--- src/rtl/branch_pc_unit.sv ---
// Branch resolution and fetch-PC stage: owns the fetch PC, redirects on taken branches, and drives a multi-cycle flush.
// Optional macro BRANCH_STATS_EN adds branch_count / taken_count statistics outputs.
module branch_pc_unit #(
    parameter logic [31:0]  RESET_PC     = 32'h0000_0000,
    parameter int unsigned  FLUSH_CYCLES = 2
) (
    input  logic        clk,
    input  logic        reset,
    input  logic        stall,
    input  logic        br_valid,
    input  logic [31:0] br_pc,
    input  logic [31:0] br_imm,
    input  logic        outcome,
`ifdef BRANCH_STATS_EN
    output logic [31:0] branch_count,
    output logic [31:0] taken_count,
`endif
    output logic [31:0] pc,
    output logic        redirect,
    output logic        flush,
    output logic        busy,
    output logic        misalign
);

    localparam int unsigned CNT_W   = 3;
    localparam int unsigned PC_W    = 32;
    localparam logic [CNT_W-1:0] CNT_LOAD = CNT_W'(FLUSH_CYCLES - 1);

    typedef enum logic {
        S_IDLE  = 1'b0,
        S_FLUSH = 1'b1
    } state_t;

    state_t            r_state;
    logic [CNT_W-1:0]  r_cnt;
    logic [PC_W-1:0]   r_pc;
    logic              r_redirect;
    logic              r_flush;
    logic              r_busy;
    logic              r_misalign;
`ifdef BRANCH_STATS_EN
    logic [31:0]       r_branch_count;
    logic [31:0]       r_taken_count;
`endif

    logic [PC_W-1:0]   w_target;
    logic [PC_W-1:0]   w_pc_inc;
    logic              w_taken;
    logic              w_aligned;

    // outcome is gated by br_valid so an unknown comparator result cannot leak through
    assign w_target  = br_pc + br_imm;
    assign w_pc_inc  = r_pc + PC_W'(4);
    assign w_taken   = br_valid & outcome;
    assign w_aligned = (w_target[1:0] == 2'b00);

    always_ff @(posedge clk) begin
        if (reset) begin
            r_state    <= S_IDLE;
            r_cnt      <= '0;
            r_pc       <= RESET_PC;
            r_redirect <= 1'b0;
            r_flush    <= 1'b0;
            r_busy     <= 1'b0;
            r_misalign <= 1'b0;
`ifdef BRANCH_STATS_EN
            r_branch_count <= '0;
            r_taken_count  <= '0;
`endif
        end else begin
            r_redirect <= 1'b0;
            r_misalign <= 1'b0;
            case (r_state)
                S_IDLE: begin
                    if (!stall) begin
                        if (w_taken && w_aligned) begin
                            r_pc       <= w_target;
                            r_redirect <= 1'b1;
                            r_flush    <= 1'b1;
                            r_busy     <= 1'b1;
                            r_cnt      <= CNT_LOAD;
                            r_state    <= S_FLUSH;
                        end else begin
                            r_pc       <= w_pc_inc;
                            r_misalign <= w_taken;
                        end
`ifdef BRANCH_STATS_EN
                        if (br_valid) begin
                            r_branch_count <= r_branch_count + 32'd1;
                        end
                        if (w_taken && w_aligned) begin
                            r_taken_count <= r_taken_count + 32'd1;
                        end
`endif
                    end
                end
                S_FLUSH: begin
                    // stall freezes pc, counter and flush together
                    if (!stall) begin
                        r_pc <= w_pc_inc;
                        if (r_cnt == '0) begin
                            r_flush <= 1'b0;
                            r_busy  <= 1'b0;
                            r_state <= S_IDLE;
                        end else begin
                            r_cnt <= r_cnt - CNT_W'(1);
                        end
                    end
                end
                default: begin
                    r_state <= S_IDLE;
                end
            endcase
        end
    end

    assign pc       = r_pc;
    assign redirect = r_redirect;
    assign flush    = r_flush;
    assign busy     = r_busy;
    assign misalign = r_misalign;
`ifdef BRANCH_STATS_EN
    assign branch_count = r_branch_count;
    assign taken_count  = r_taken_count;
`endif

endmodule

--- config.mk ---
export PLATFORM = asap7
export DESIGN_NAME = branch_pc_unit
export DESIGN_NICKNAME = d
export VERILOG_FILES = /design/src/rtl/branch_pc_unit.sv
export SDC_FILE = /design/constraint.sdc
export NUM_CORES = 1
export LEC_CHECK = 0
export ABC_AREA = 1
export BUFFER_PORTS_ARGS = -buffer_cell BUFx2_ASAP7_75t_R
export CORE_MARGIN = 1
export CORE_UTILIZATION = 35
export CORNER = BC
export DETAILED_ROUTE_END_ITERATION = 8
export PLACE_DENSITY = 0.57
export SYNTH_ARGS = -nofsm -noshare
export SYNTH_HDL_FRONTEND = slang
export SYNTH_SLANG_ARGS = --single-unit
--- constraint.sdc ---
# times in ps, capacitances in fF
create_clock -name clk -period 350 [get_ports clk]
set_input_delay 70 -clock clk [delete_from_list [all_inputs] [get_ports clk]]
set_output_delay 70 -clock clk [all_outputs]
set_load 3 [all_outputs]
After elaboration in Yosys (flattened, before gate mapping)
Cells that the tools add are included. Widths: inputs -> output; s select.

Bits in registers: 39. Bits of input ports: 69. Word-level logic and storage cells: 43.

$add $sub $neg: 3. Equality and inequality tests: 5. Muxes and demuxes: 19. Bitwise operators: 2. Reductions and logical operators: 8.

Operators by type and width (number): $mux 32 (3); $pmux 32 s2 (1); $add 32x3->32 const B (1); $add 32x32->32 (1); $mux 3 (4); $mux 1 (8); $ne 2x2->1 const B (4); $reduce_and 4->1 (2); $pmux 3 s2 (1); $pmux 1 s2 (2); $reduce_or 4->1 (1); $logic_not 3->1 (1); $sub 3x1->3 const B (1); $logic_not 2->1 (1); $ne 2x1->1 const B (1); $reduce_and 2->1 (1); $reduce_or 2->1 (1); $and 1x1->1 (1); $logic_and 1x1->1 (1); $not 1->1 (1).

Logic depth before layout (Yosys ltp)
Gate-level depths: netlist (run 1).

Depth in word-level cells: 6. Mapped depth: 12.

Least setup slack after synthesis (run 1)
OpenSTA, ideal clock, no wires.

Path type: input to register. Start point: input br_pc[9]. End point: register r_pc[24], in the netlist pc[24]. Library setup time: 15.4 ps. Arrival: 220.8 ps. Slack: 113.8 ps. Stages on the path: 10. Cells stage by stage: XNOR2x2 INVx1 NAND2x1 NOR2x1 AND2x2 AND2x2 NAND2x1 AO21x1 NAND3x1 AOI21x1.

Longest elaborated chain between the ends: 4.

Ends and longest elaborated chain: start, declared (line 11) `input logic [31:0] br_pc,`; $add 32x32->32 (line 52) `assign w_target = br_pc + br_imm;`; $mux 32 (line 76) `if (w_taken && w_aligned) begin`; $mux 32 (line 75) `if (!stall) begin`; $pmux 32 s2 (line 73) `case (r_state)`; end signal, assigned (line 77) `r_pc <= w_target;`; end signal, assigned (line 84) `r_pc <= w_pc_inc;`; end signal, assigned (line 100) `r_pc <= w_pc_inc;`; end, declared (line 36) `logic [PC_W-1:0] r_pc;`.

Every way passes these cells. The select of a mux whose other input is x is not followed. A chain may end at the register's enable or synchronous reset.

Worst setup path in the final report (run 1)
Start point: input br_pc[1]. End point: register r_pc[19], in the netlist pc[19].

Longest elaborated chain between the ends: 6.

Ends and longest elaborated chain: $add 32x32->32 (*) (line 52); $logic_not 2->1 (line 55) `assign w_aligned = (w_target[1:0] == 2'b00);`; $logic_and 1x1->1 (line 76); $mux 32 (*) (line 76); $mux 32 (*) (line 75); $pmux 32 s2 (*) (line 73).

Mark *: on every way between the ends. The rest lies on a longest branch, timed or not. The select of a mux whose other input is x is not followed.

==> metrics, run 1 <==
Netlist cell types 34; Worst-Skew Late Latency 43 ps; share of the synthesized area in the top cell type 14.4%; H-Tree Depth 2; number of core rows 55; Max-slew headroom a little under three fifths; CP Data Required Time 387 ps; die width between 15 and 20 µm; pwr/cell area 6970 mW/mm²; Post-CTS Resized 0; total clock sinks 37; Setup crit start kind input port; GRT Total Usage under 10%; vias in the first global route 5876; Final nets 932; most common cell in the netlist INVx1; DPL Wire Length 1560 µm; GRT overflow 0; pin count of the biggest net entering global routing 28; number of max-cap violations 0; Num CTS Buffers 5; routed vias approximately 6.2k; asr flop ratio synth 0%; die area 293 µm²; root buffer cell BUFx4; IO Count 105; HP Class in -> reg; crit share post-route between 60% and 70%; setup_tns 0 ps; CORE AREA 224 µm²; port bufs between 100 and 150; HP Start reset; Post-DRT Antenna Nets 0; drt total wl approximately 1800 µm; post-synthesis sequential area ratio between 10% and 20%; VDD IR max 0.00194 V; total power 0.000631 W; post-route core utilization 40.4%; final setup vio count 0; Leakage 54.3 nW; Syn Inst Count between 700 and 800; Clock Path Buffers 2; most frequent cells after synthesis 129 x INVx1, 99 x AOI21x1, 97 x NAND2x1; critical path fanouts, max 14; P&R area growth vs syn 12.9%; main flop type after synthesis DFFHQNx1; height of the chip 17.1 µm; CTS tree done; Initial Utilization 35.8%; YS warnings 1; FMAX 4.10 GHz; Hold Path Depth 2; WL/cell 1.81 µm; number of diodes 0; final max-slew violation count 0; CP arrival around 280 ps; Worst R2R Start pc[2]; Worst Tran Pin Value 143 ps; vias per std cell between 6 and 7; Synth area leaders AOI21x1 14%, DFFHQNx1 13%, NAND2x1 11%; Worst Clk Skew 3.27 ps; Clock transition at path regs 18 ps; cts hold-fix bufs 0; critical path endpoint category register; Setup Buffers After CTS 0; crit path time final 244 ps; CP Class in -> reg; share of post-route cells with drive strength above 1 28.7%; Pre-Repair DR Iteration Count 4; Setup crit start br_pc[1]; Post-Syn Area 80.1 µm²; First DRT Iteration DRCs 88; first-pass GRT wire length around 2900 µm; drt drc 0; post-synthesis sequential element count 37; RSZ-0062 raised after global routing no; status completed; Post-Syn Area per Cell 0.104 µm²; Reg2Reg Depth 10; RePlAce Congestion 0.568; Hold Violations, Final 0; Synth area leader AOI21x1
[report_power, final]
group          switching (W)  internal (W)
logic               0.000208      0.000133
registers         0.00000847      0.000170
clock network      0.0000566     0.0000550
[cell families (layout without fill, tap and decap cells)]
family                 count (synthesis)  count (layout)  synth area share, %
other                                  1               2               0.0546
XOR/XNOR                              47              47                 9.43
buffers and inverters                151             246                 9.41
AND/OR/NAND/NOR                      270             270                 31.6
flip-flops                            37              37                 13.5
AO/OA/AOI/OAI                        261             261                 36.0
[final timing paths]
kind	end	slack, ps
setup reg to reg	pc[25]	123
setup / recovery	pc[19]	106
hold reg to reg	r_cnt[2]	46
hold / removal	r_cnt[0]	43
[sequential cells by signal (all words and copies together), names as in the netlist]
| name | count |
|---|---|
| busy | 1 |
| misalign | 1 |
| pc | 30 |
| r_cnt | 3 |
| r_state | 1 |
| redirect | 1 |
[cells in the final DEF (no fill, tap or decap), types with 3 or more instances in the layout]
master	count
AND2x2	32
AND3x1	14
AO21x1	47
AOI21x1	99
AOI221x1	4
BUFx2	102
BUFx4	5
DFFHQNx1	37
INVx1	129
INVx2	3
NAND2x1	97
NAND2x2	3
NAND3x1	12
NOR2x1	95
OA21x2	38
OAI21x1	68
OR2x2	5
XNOR2x2	19
XOR2x2	27
[through the flow]
step | hold WS [ps] | std cells | cell area (µm²) | setup WS (ps)
2_1_floorplan | 42.6 | 768 | 80.2 | 114
3_3_place_gp | 46.1 | 966 | 89.7 | 61.9
6_report | 42.8 | 973 | 90.5 | 106
4_1_cts | 41.6 | 973 | 90.5 | 112
3_5_place_dp | 46.3 | 966 | 89.7 | 62.1
5_1_grt | 42.2 | 973 | 90.5 | 100
[area by class of cell]
type / count / area [µm²]
clock inverters: 1 / 0.0729
well taps: 110 / 3.21
fillers: 1260 / 133
inverters: 133 / 5.92
tie cells: 2 / 0.0875
clock buffers: 6 / 0.744
repair buffers: 106 / 7.90
multi-input cells: 578 / 61.8
flip-flops and latches: 37 / 10.8
[worst max-delay path: stages]
cell and delay, ps:
BUFx2 17, XNOR2x1 20, NOR2x1 12, AO21x2 24
NAND2x2 14, NOR2x2 29, BUFx6f 30, AO21x1 19
AO21x1 18, OAI21x1 7, AOI21x1 8
[per-layer routing]
metal	wire, µm	global-route usage [%]
M3	781	13.5
M6	0	0
M7	0	0
M4	107	1.67
M2	804	18.7
M5	66	1.98
(Power assumes the default switching activity.)
==> inputs of run 2 (changes only) <==
Settings changed: PLACE_DENSITY 0.57 to 0.59.
Clock period 350 ps to 220 ps, I/O delays scaled along.
==> metrics, run 2 (synthesis results as in run 1) <==
cts hold-fix bufs 0; HP Class in -> reg; FMAX 4.78 GHz; Clock transition at path regs 19 ps; pin count of the biggest net entering global routing 33; Leakage 65.3 nW; placed insts 1091; Worst Clk Skew 3.17 ps; final max-slew violation count 0; Setup crit start kind register; CP Data Required Time 254 ps; RSZ-0062 raised after global routing no; die area 293 µm²; pwr/cell area 10900 mW/mm²; Max-slew headroom ~76%; Initial Utilization 35.8%; DPL Wire Length about 1600 µm; number of core rows 55; First DRT Iteration DRCs 83; first-pass GRT wire length 2900 µm; GRT Total Usage under 10%; Final nets 1058; CP arrival 244 ps; total clock sinks 37; CORE AREA roughly 220 µm²; CTS tree done; register area 10.8 µm²; fin area approximately 100 µm²; crit share post-route 95.1%; CP Class reg -> reg; H-Tree Depth 2; Pre-Repair DR Iteration Count 3; crit-path cells NOR2x1 > AND3x1 > AND2x4 > NAND2x2 > NOR2x2 > NAND2x2 > NOR2x1 > AO21x1 > AOI21x1 > AOI21x1; WL/cell 1.60 µm; Num CTS Buffers 5; GRT overflow 0; RePlAce Congestion 0.565; root buffer cell BUFx4; multi-input logic area 61.9 µm²; number of max-cap violations 0; share of post-route cells with drive strength above 1 a little under two fifths; routed vias 6588; fill count 1315; vias per std cell 5.99; Hold Violations, Final 0; port bufs 102; Clock Path Buffers 2; VDD IR max 0.00362 V; most frequent cells in the layout 129 x INVx1, 119 x BUFx3, 102 x BUFx2, 99 x AOI21x1, 97 x NAND2x1; slowest stage cell, crit path DFFHQNx1; most common cell after layout, fill and taps aside INVx1; die width about 17 µm; M3 WL around 800 µm; M4 WL post-DR 92 µm; crit path time final 209 ps; P&R area growth vs syn 27.7%; final setup vio count 0; vias in the first global route about 6.4k; number of diodes 0; wl on M2 793 µm; drt drc 0; critical path endpoint category register; CP max stage delay 46 ps; Worst Tran Pin Value around 76 ps; height of the chip 17.1 µm; status completed; IO Count 105; max FFs per register 30; final std cells w/o fill 1100; Post-DRT Antenna Nets 0; drt total wl approximately 1800 µm; Post-DP Area 101 µm²; critical path fanouts, max 5; Worst-Skew Late Latency 43 ps
## run 2: worst max-delay path: cells and delay by family, from the launching register on
kind | cells | cell delay, ps
flip-flops | 1 | 46
AND/OR/NAND/NOR | 7 | 117
AO/OA/AOI/OAI | 3 | 35
## run 2: metrics by stage
step	setup slack (ps)	power [W]	util [%]	hold WS [ps]	TNS, ps
after CTS	6.92	0.00112	45.6	15.3	0
after detailed placement	-10.6	0.000930	45.2	45.2	-173
after global placement	-8.25	0.000928	45.2	45.2	-121
after floorplan	9.83	0.000732	-	42.6	0
after global routing	1.91	0.00116	45.7	15.3	0
final	10.8	0.00111	45.7	15.4	0
## run 2: worst paths after layout
check                           slack [ps]  startpoint       end  cells past startpoint
worst max-delay path                    11       pc[9]    pc[26]                     10
worst min-delay path                    15       reset    pc[15]                      2
worst max register to register          11       pc[9]    pc[26]                     10
worst min register to register          46    r_cnt[2]  r_cnt[2]                      2
## run 2: layout make-up
cell class / instances / area share (%)
tie: 2 / 0.0855
sequential: 37 / 10.5
clock buffer: 7 / 0.841
multi-input combinational: 578 / 60.5
inverter: 133 / 5.79
timing repair buffer: 232 / 19.0
clock inverter: 1 / 0.0998
tap: 110 / 3.14
## run 2: what timing repair did
| item | 4_1_cts | 5_1_grt |
|---|---|---|
| resized for setup | 0 | 2 |
| setup buffers | 0 | 1 |
| setup endpoints to repair | 0 | 3 |
## run 2: power breakdown
| group | switching (W) | internal [W] | total (W) |
|---|---|---|---|
| sequential | 0.0000117 | 0.000271 | 0.000282 |
| combinational | 0.000348 | 0.000287 | 0.000636 |
| clock | 0.0000963 | 0.0000997 | 0.000196 |
## run 2: metal layers
layer  track usage [%]  share of wire (%)
M5                1.90                3.3
M6                   0                  0
M7                   0                  0
M2                18.3                 45
M3                14.4                 46
M4                1.35                5.2
==> inputs of run 3 (changes only) <==
Settings changed: ABC_AREA 1 to not set, PLACE_DENSITY 0.59 to 0.6.
==> metrics, run 3 <==
share of post-route cells with drive strength above 1 65.4%; crit path time final 256 ps; CTS tree done; vias in the first global route between 5k and 6k; worst hold slack 29.5 ps; Post-Syn Area 62.8 µm²; most frequent cells in the layout 132 x BUFx3, 102 x BUFx2, 69 x AND2x2, 55 x AO21x1, 48 x XOR2x2; most common cell after layout, fill and taps aside BUFx3; H-Tree Depth 2; critical path endpoint category register; M3 WL 732 µm; CORE AREA 176 µm²; height of the chip approximately 15 µm; number of max-cap violations 0; status finished with violations; most frequent cells after synthesis 70 x AND2x2, 55 x AO21x1, 48 x XOR2x2; port bufs 102; most common cell in the netlist AND2x2; CP arrival 290 ps; YS warnings 1; Reg2Reg Depth 9; sequential power share 26.7%; multi-input logic area about 49 µm²; Netlist cell types 35; first-pass GRT wire length 2430 µm; die area 237 µm²; post-synthesis sequential element count 37; DPL Wire Length 1280 µm; Initial Utilization 35.6%; Worst Tran Pin Value 89.8 ps; failing checks setup timing; post-route core utilization 48.8%; Clock power frac between 20% and 30%; Hold Violations, Final 0; Sw Share slightly above 30%; Post-DRT Antenna Nets 0; pin count of the biggest net entering global routing 24; Pre-Repair DR Iteration Count 4; post-synthesis sequential area ratio between 10% and 20%; main flop type after synthesis DFFHQNx1; routed vias 5582; P&R area growth vs syn 37.0%; Post-Syn Area per Cell 0.120 µm²; RePlAce Congestion 0.582; share of the synthesized area in the top cell type between 10% and 20%; Gate power share between 50% and 60%; vias per std cell between 6 and 7; final worst setup slack -36.4 ps; Synth area leaders DFFHQNx1 17%, XOR2x2 12%, AND2x2 9.7%; Internal Dissipation 0.000714 W; NetSw 0.000316 W; critical path fanouts, max 5; Synth area leader DFFHQNx1; Worst-Skew Late Latency 42 ps; Leakage 64.9 nW; final setup vio count 17; root buffer cell BUFx4; GRT Total Usage 7.52%; die width 15.4 µm; HP Class in -> reg; max FFs per register 30; GRT overflow 0; IO Count 105; internal reg-to-reg setup slack -36 ps; WL/cell 1.75 µm; CP Data Required Time 254 ps; asr flop ratio synth 0%; Syn Inst Count 525; M4 WL post-DR approximately 100 µm; Num CTS Buffers 5; Final nets 825; final max-slew violation count 0; drt drc 0; RSZ-0062 raised after global routing yes; crit share post-route 117%; Worst Clk Skew between 2 and 2.5 ps; Clock transition at path regs 19 ps; Max-slew headroom between 70 and 80%; FMAX 3.90 GHz; CP Class reg -> reg; register area 10.8 µm²; First DRT Iteration DRCs 108; total clock sinks 37; Hold Path Depth 4; Clock Path Buffers 2; VDD IR max approximately 0.0041 V; number of core rows a little under 50; drt total wl 1500 µm; wl on M2 599 µm; pwr/cell area 12000 mW/mm²; number of diodes 0; fill count 979; Setup crit start kind register
[run 3: changes by cell type after synthesis, sizes merged, moves of 12 or more]
| cell | before | now |
|---|---|---|
| NAND3 | 13 | 1 |
| AO221 | 0 | 14 |
| NOR2 | 97 | 4 |
| XOR2 | 27 | 48 |
| OA211 | 0 | 22 |
| AOI21 | 99 | 11 |
| OA21 | 38 | 18 |
| OR3 | 0 | 29 |
| MAJ | 0 | 32 |
| INV | 133 | 43 |
| NAND2 | 100 | 17 |
| AND2 | 34 | 70 |
| OAI21 | 68 | 10 |
[run 3: layout make-up]
type | instances | share of cell area (%)
tap | 98 | 3.32
sequential | 37 | 12.5
tie | 2 | 0.102
clock inverter | 1 | 0.0847
multi-input combinational | 423 | 56.8
clock buffer | 7 | 1.24
inverter | 43 | 2.19
timing repair buffer | 244 | 23.8
[run 3: metal layers]
metal | vias to the layer above | share of wire, % | global-route usage (%)
M4 | 70 | 6.9 | 2.04
M1 | 2315 | - | -
M5 | 0 | 4.3 | 2.17
M2 | 2949 | 40 | 16.7
M3 | 248 | 49 | 15.4
M7 | - | 0 | 0
M6 | 0 | 0 | 0
[run 3: critical path, stage by stage (launching register included)]
cell and delay [ps]:
DFFHQNx1 40, OR3x2 29, OR3x1 25, OR2x6 22, OR4x1 30, OR3x2 31, OA21x2 21, OA21x2 17
OR3x1 21, AOI21x1 10
[run 3: final timing paths]
| path | end | startpoint |
|---|---|---|
| worst max register to register | pc[30] | pc[3] |
| worst min register to register | r_cnt[1] | r_cnt[1] |
| worst max-delay path | pc[30] | pc[3] |
| worst min-delay path | misalign | outcome |
[run 3: metrics by stage]
stage	std cells	cell area (µm²)	setup WS [ps]	power, W	TNS (ps)
after detailed placement	837	83.8	-56.6	0.000814	-1217
after CTS	853	85.9	-37.2	0.00103	-365
after floorplan	526	63.4	-54.2	0.000640	-591
final	855	86.1	-36.4	0.00103	-370
after global routing	855	86.1	-41.0	0.00106	-458
after global placement	837	83.8	-54.2	0.000811	-1172
[run 3: kinds of logic after synthesis]
group	Yosys count	share of synthesized area (%)
simple gates	167	24.1
flops	37	17.2
buf+inv	64	5.43
xor+xnor	69	17.6
fa+ha+maj	32	6.69
compound gates	155	28.9
other cells	1	0.0696
[run 3: power groups by stage]
stage	registers, W	logic [W]	clock network [W]
3_5_place_dp	0.000285	0.000529	0
2_1_floorplan	0.000288	0.000352	0
3_3_place_gp	0.000285	0.000526	0
4_1_cts	0.000276	0.000532	0.000226
5_1_grt	0.000276	0.000553	0.000231
6_report	0.000275	0.000531	0.000224
[run 3: repair_timing]
action,in CTS,in global routing
setup buffers,8,4
hold buffers,0,0
pin swaps,15,18
endpoints found under the setup margin,19,20
gates resized for setup,7,3
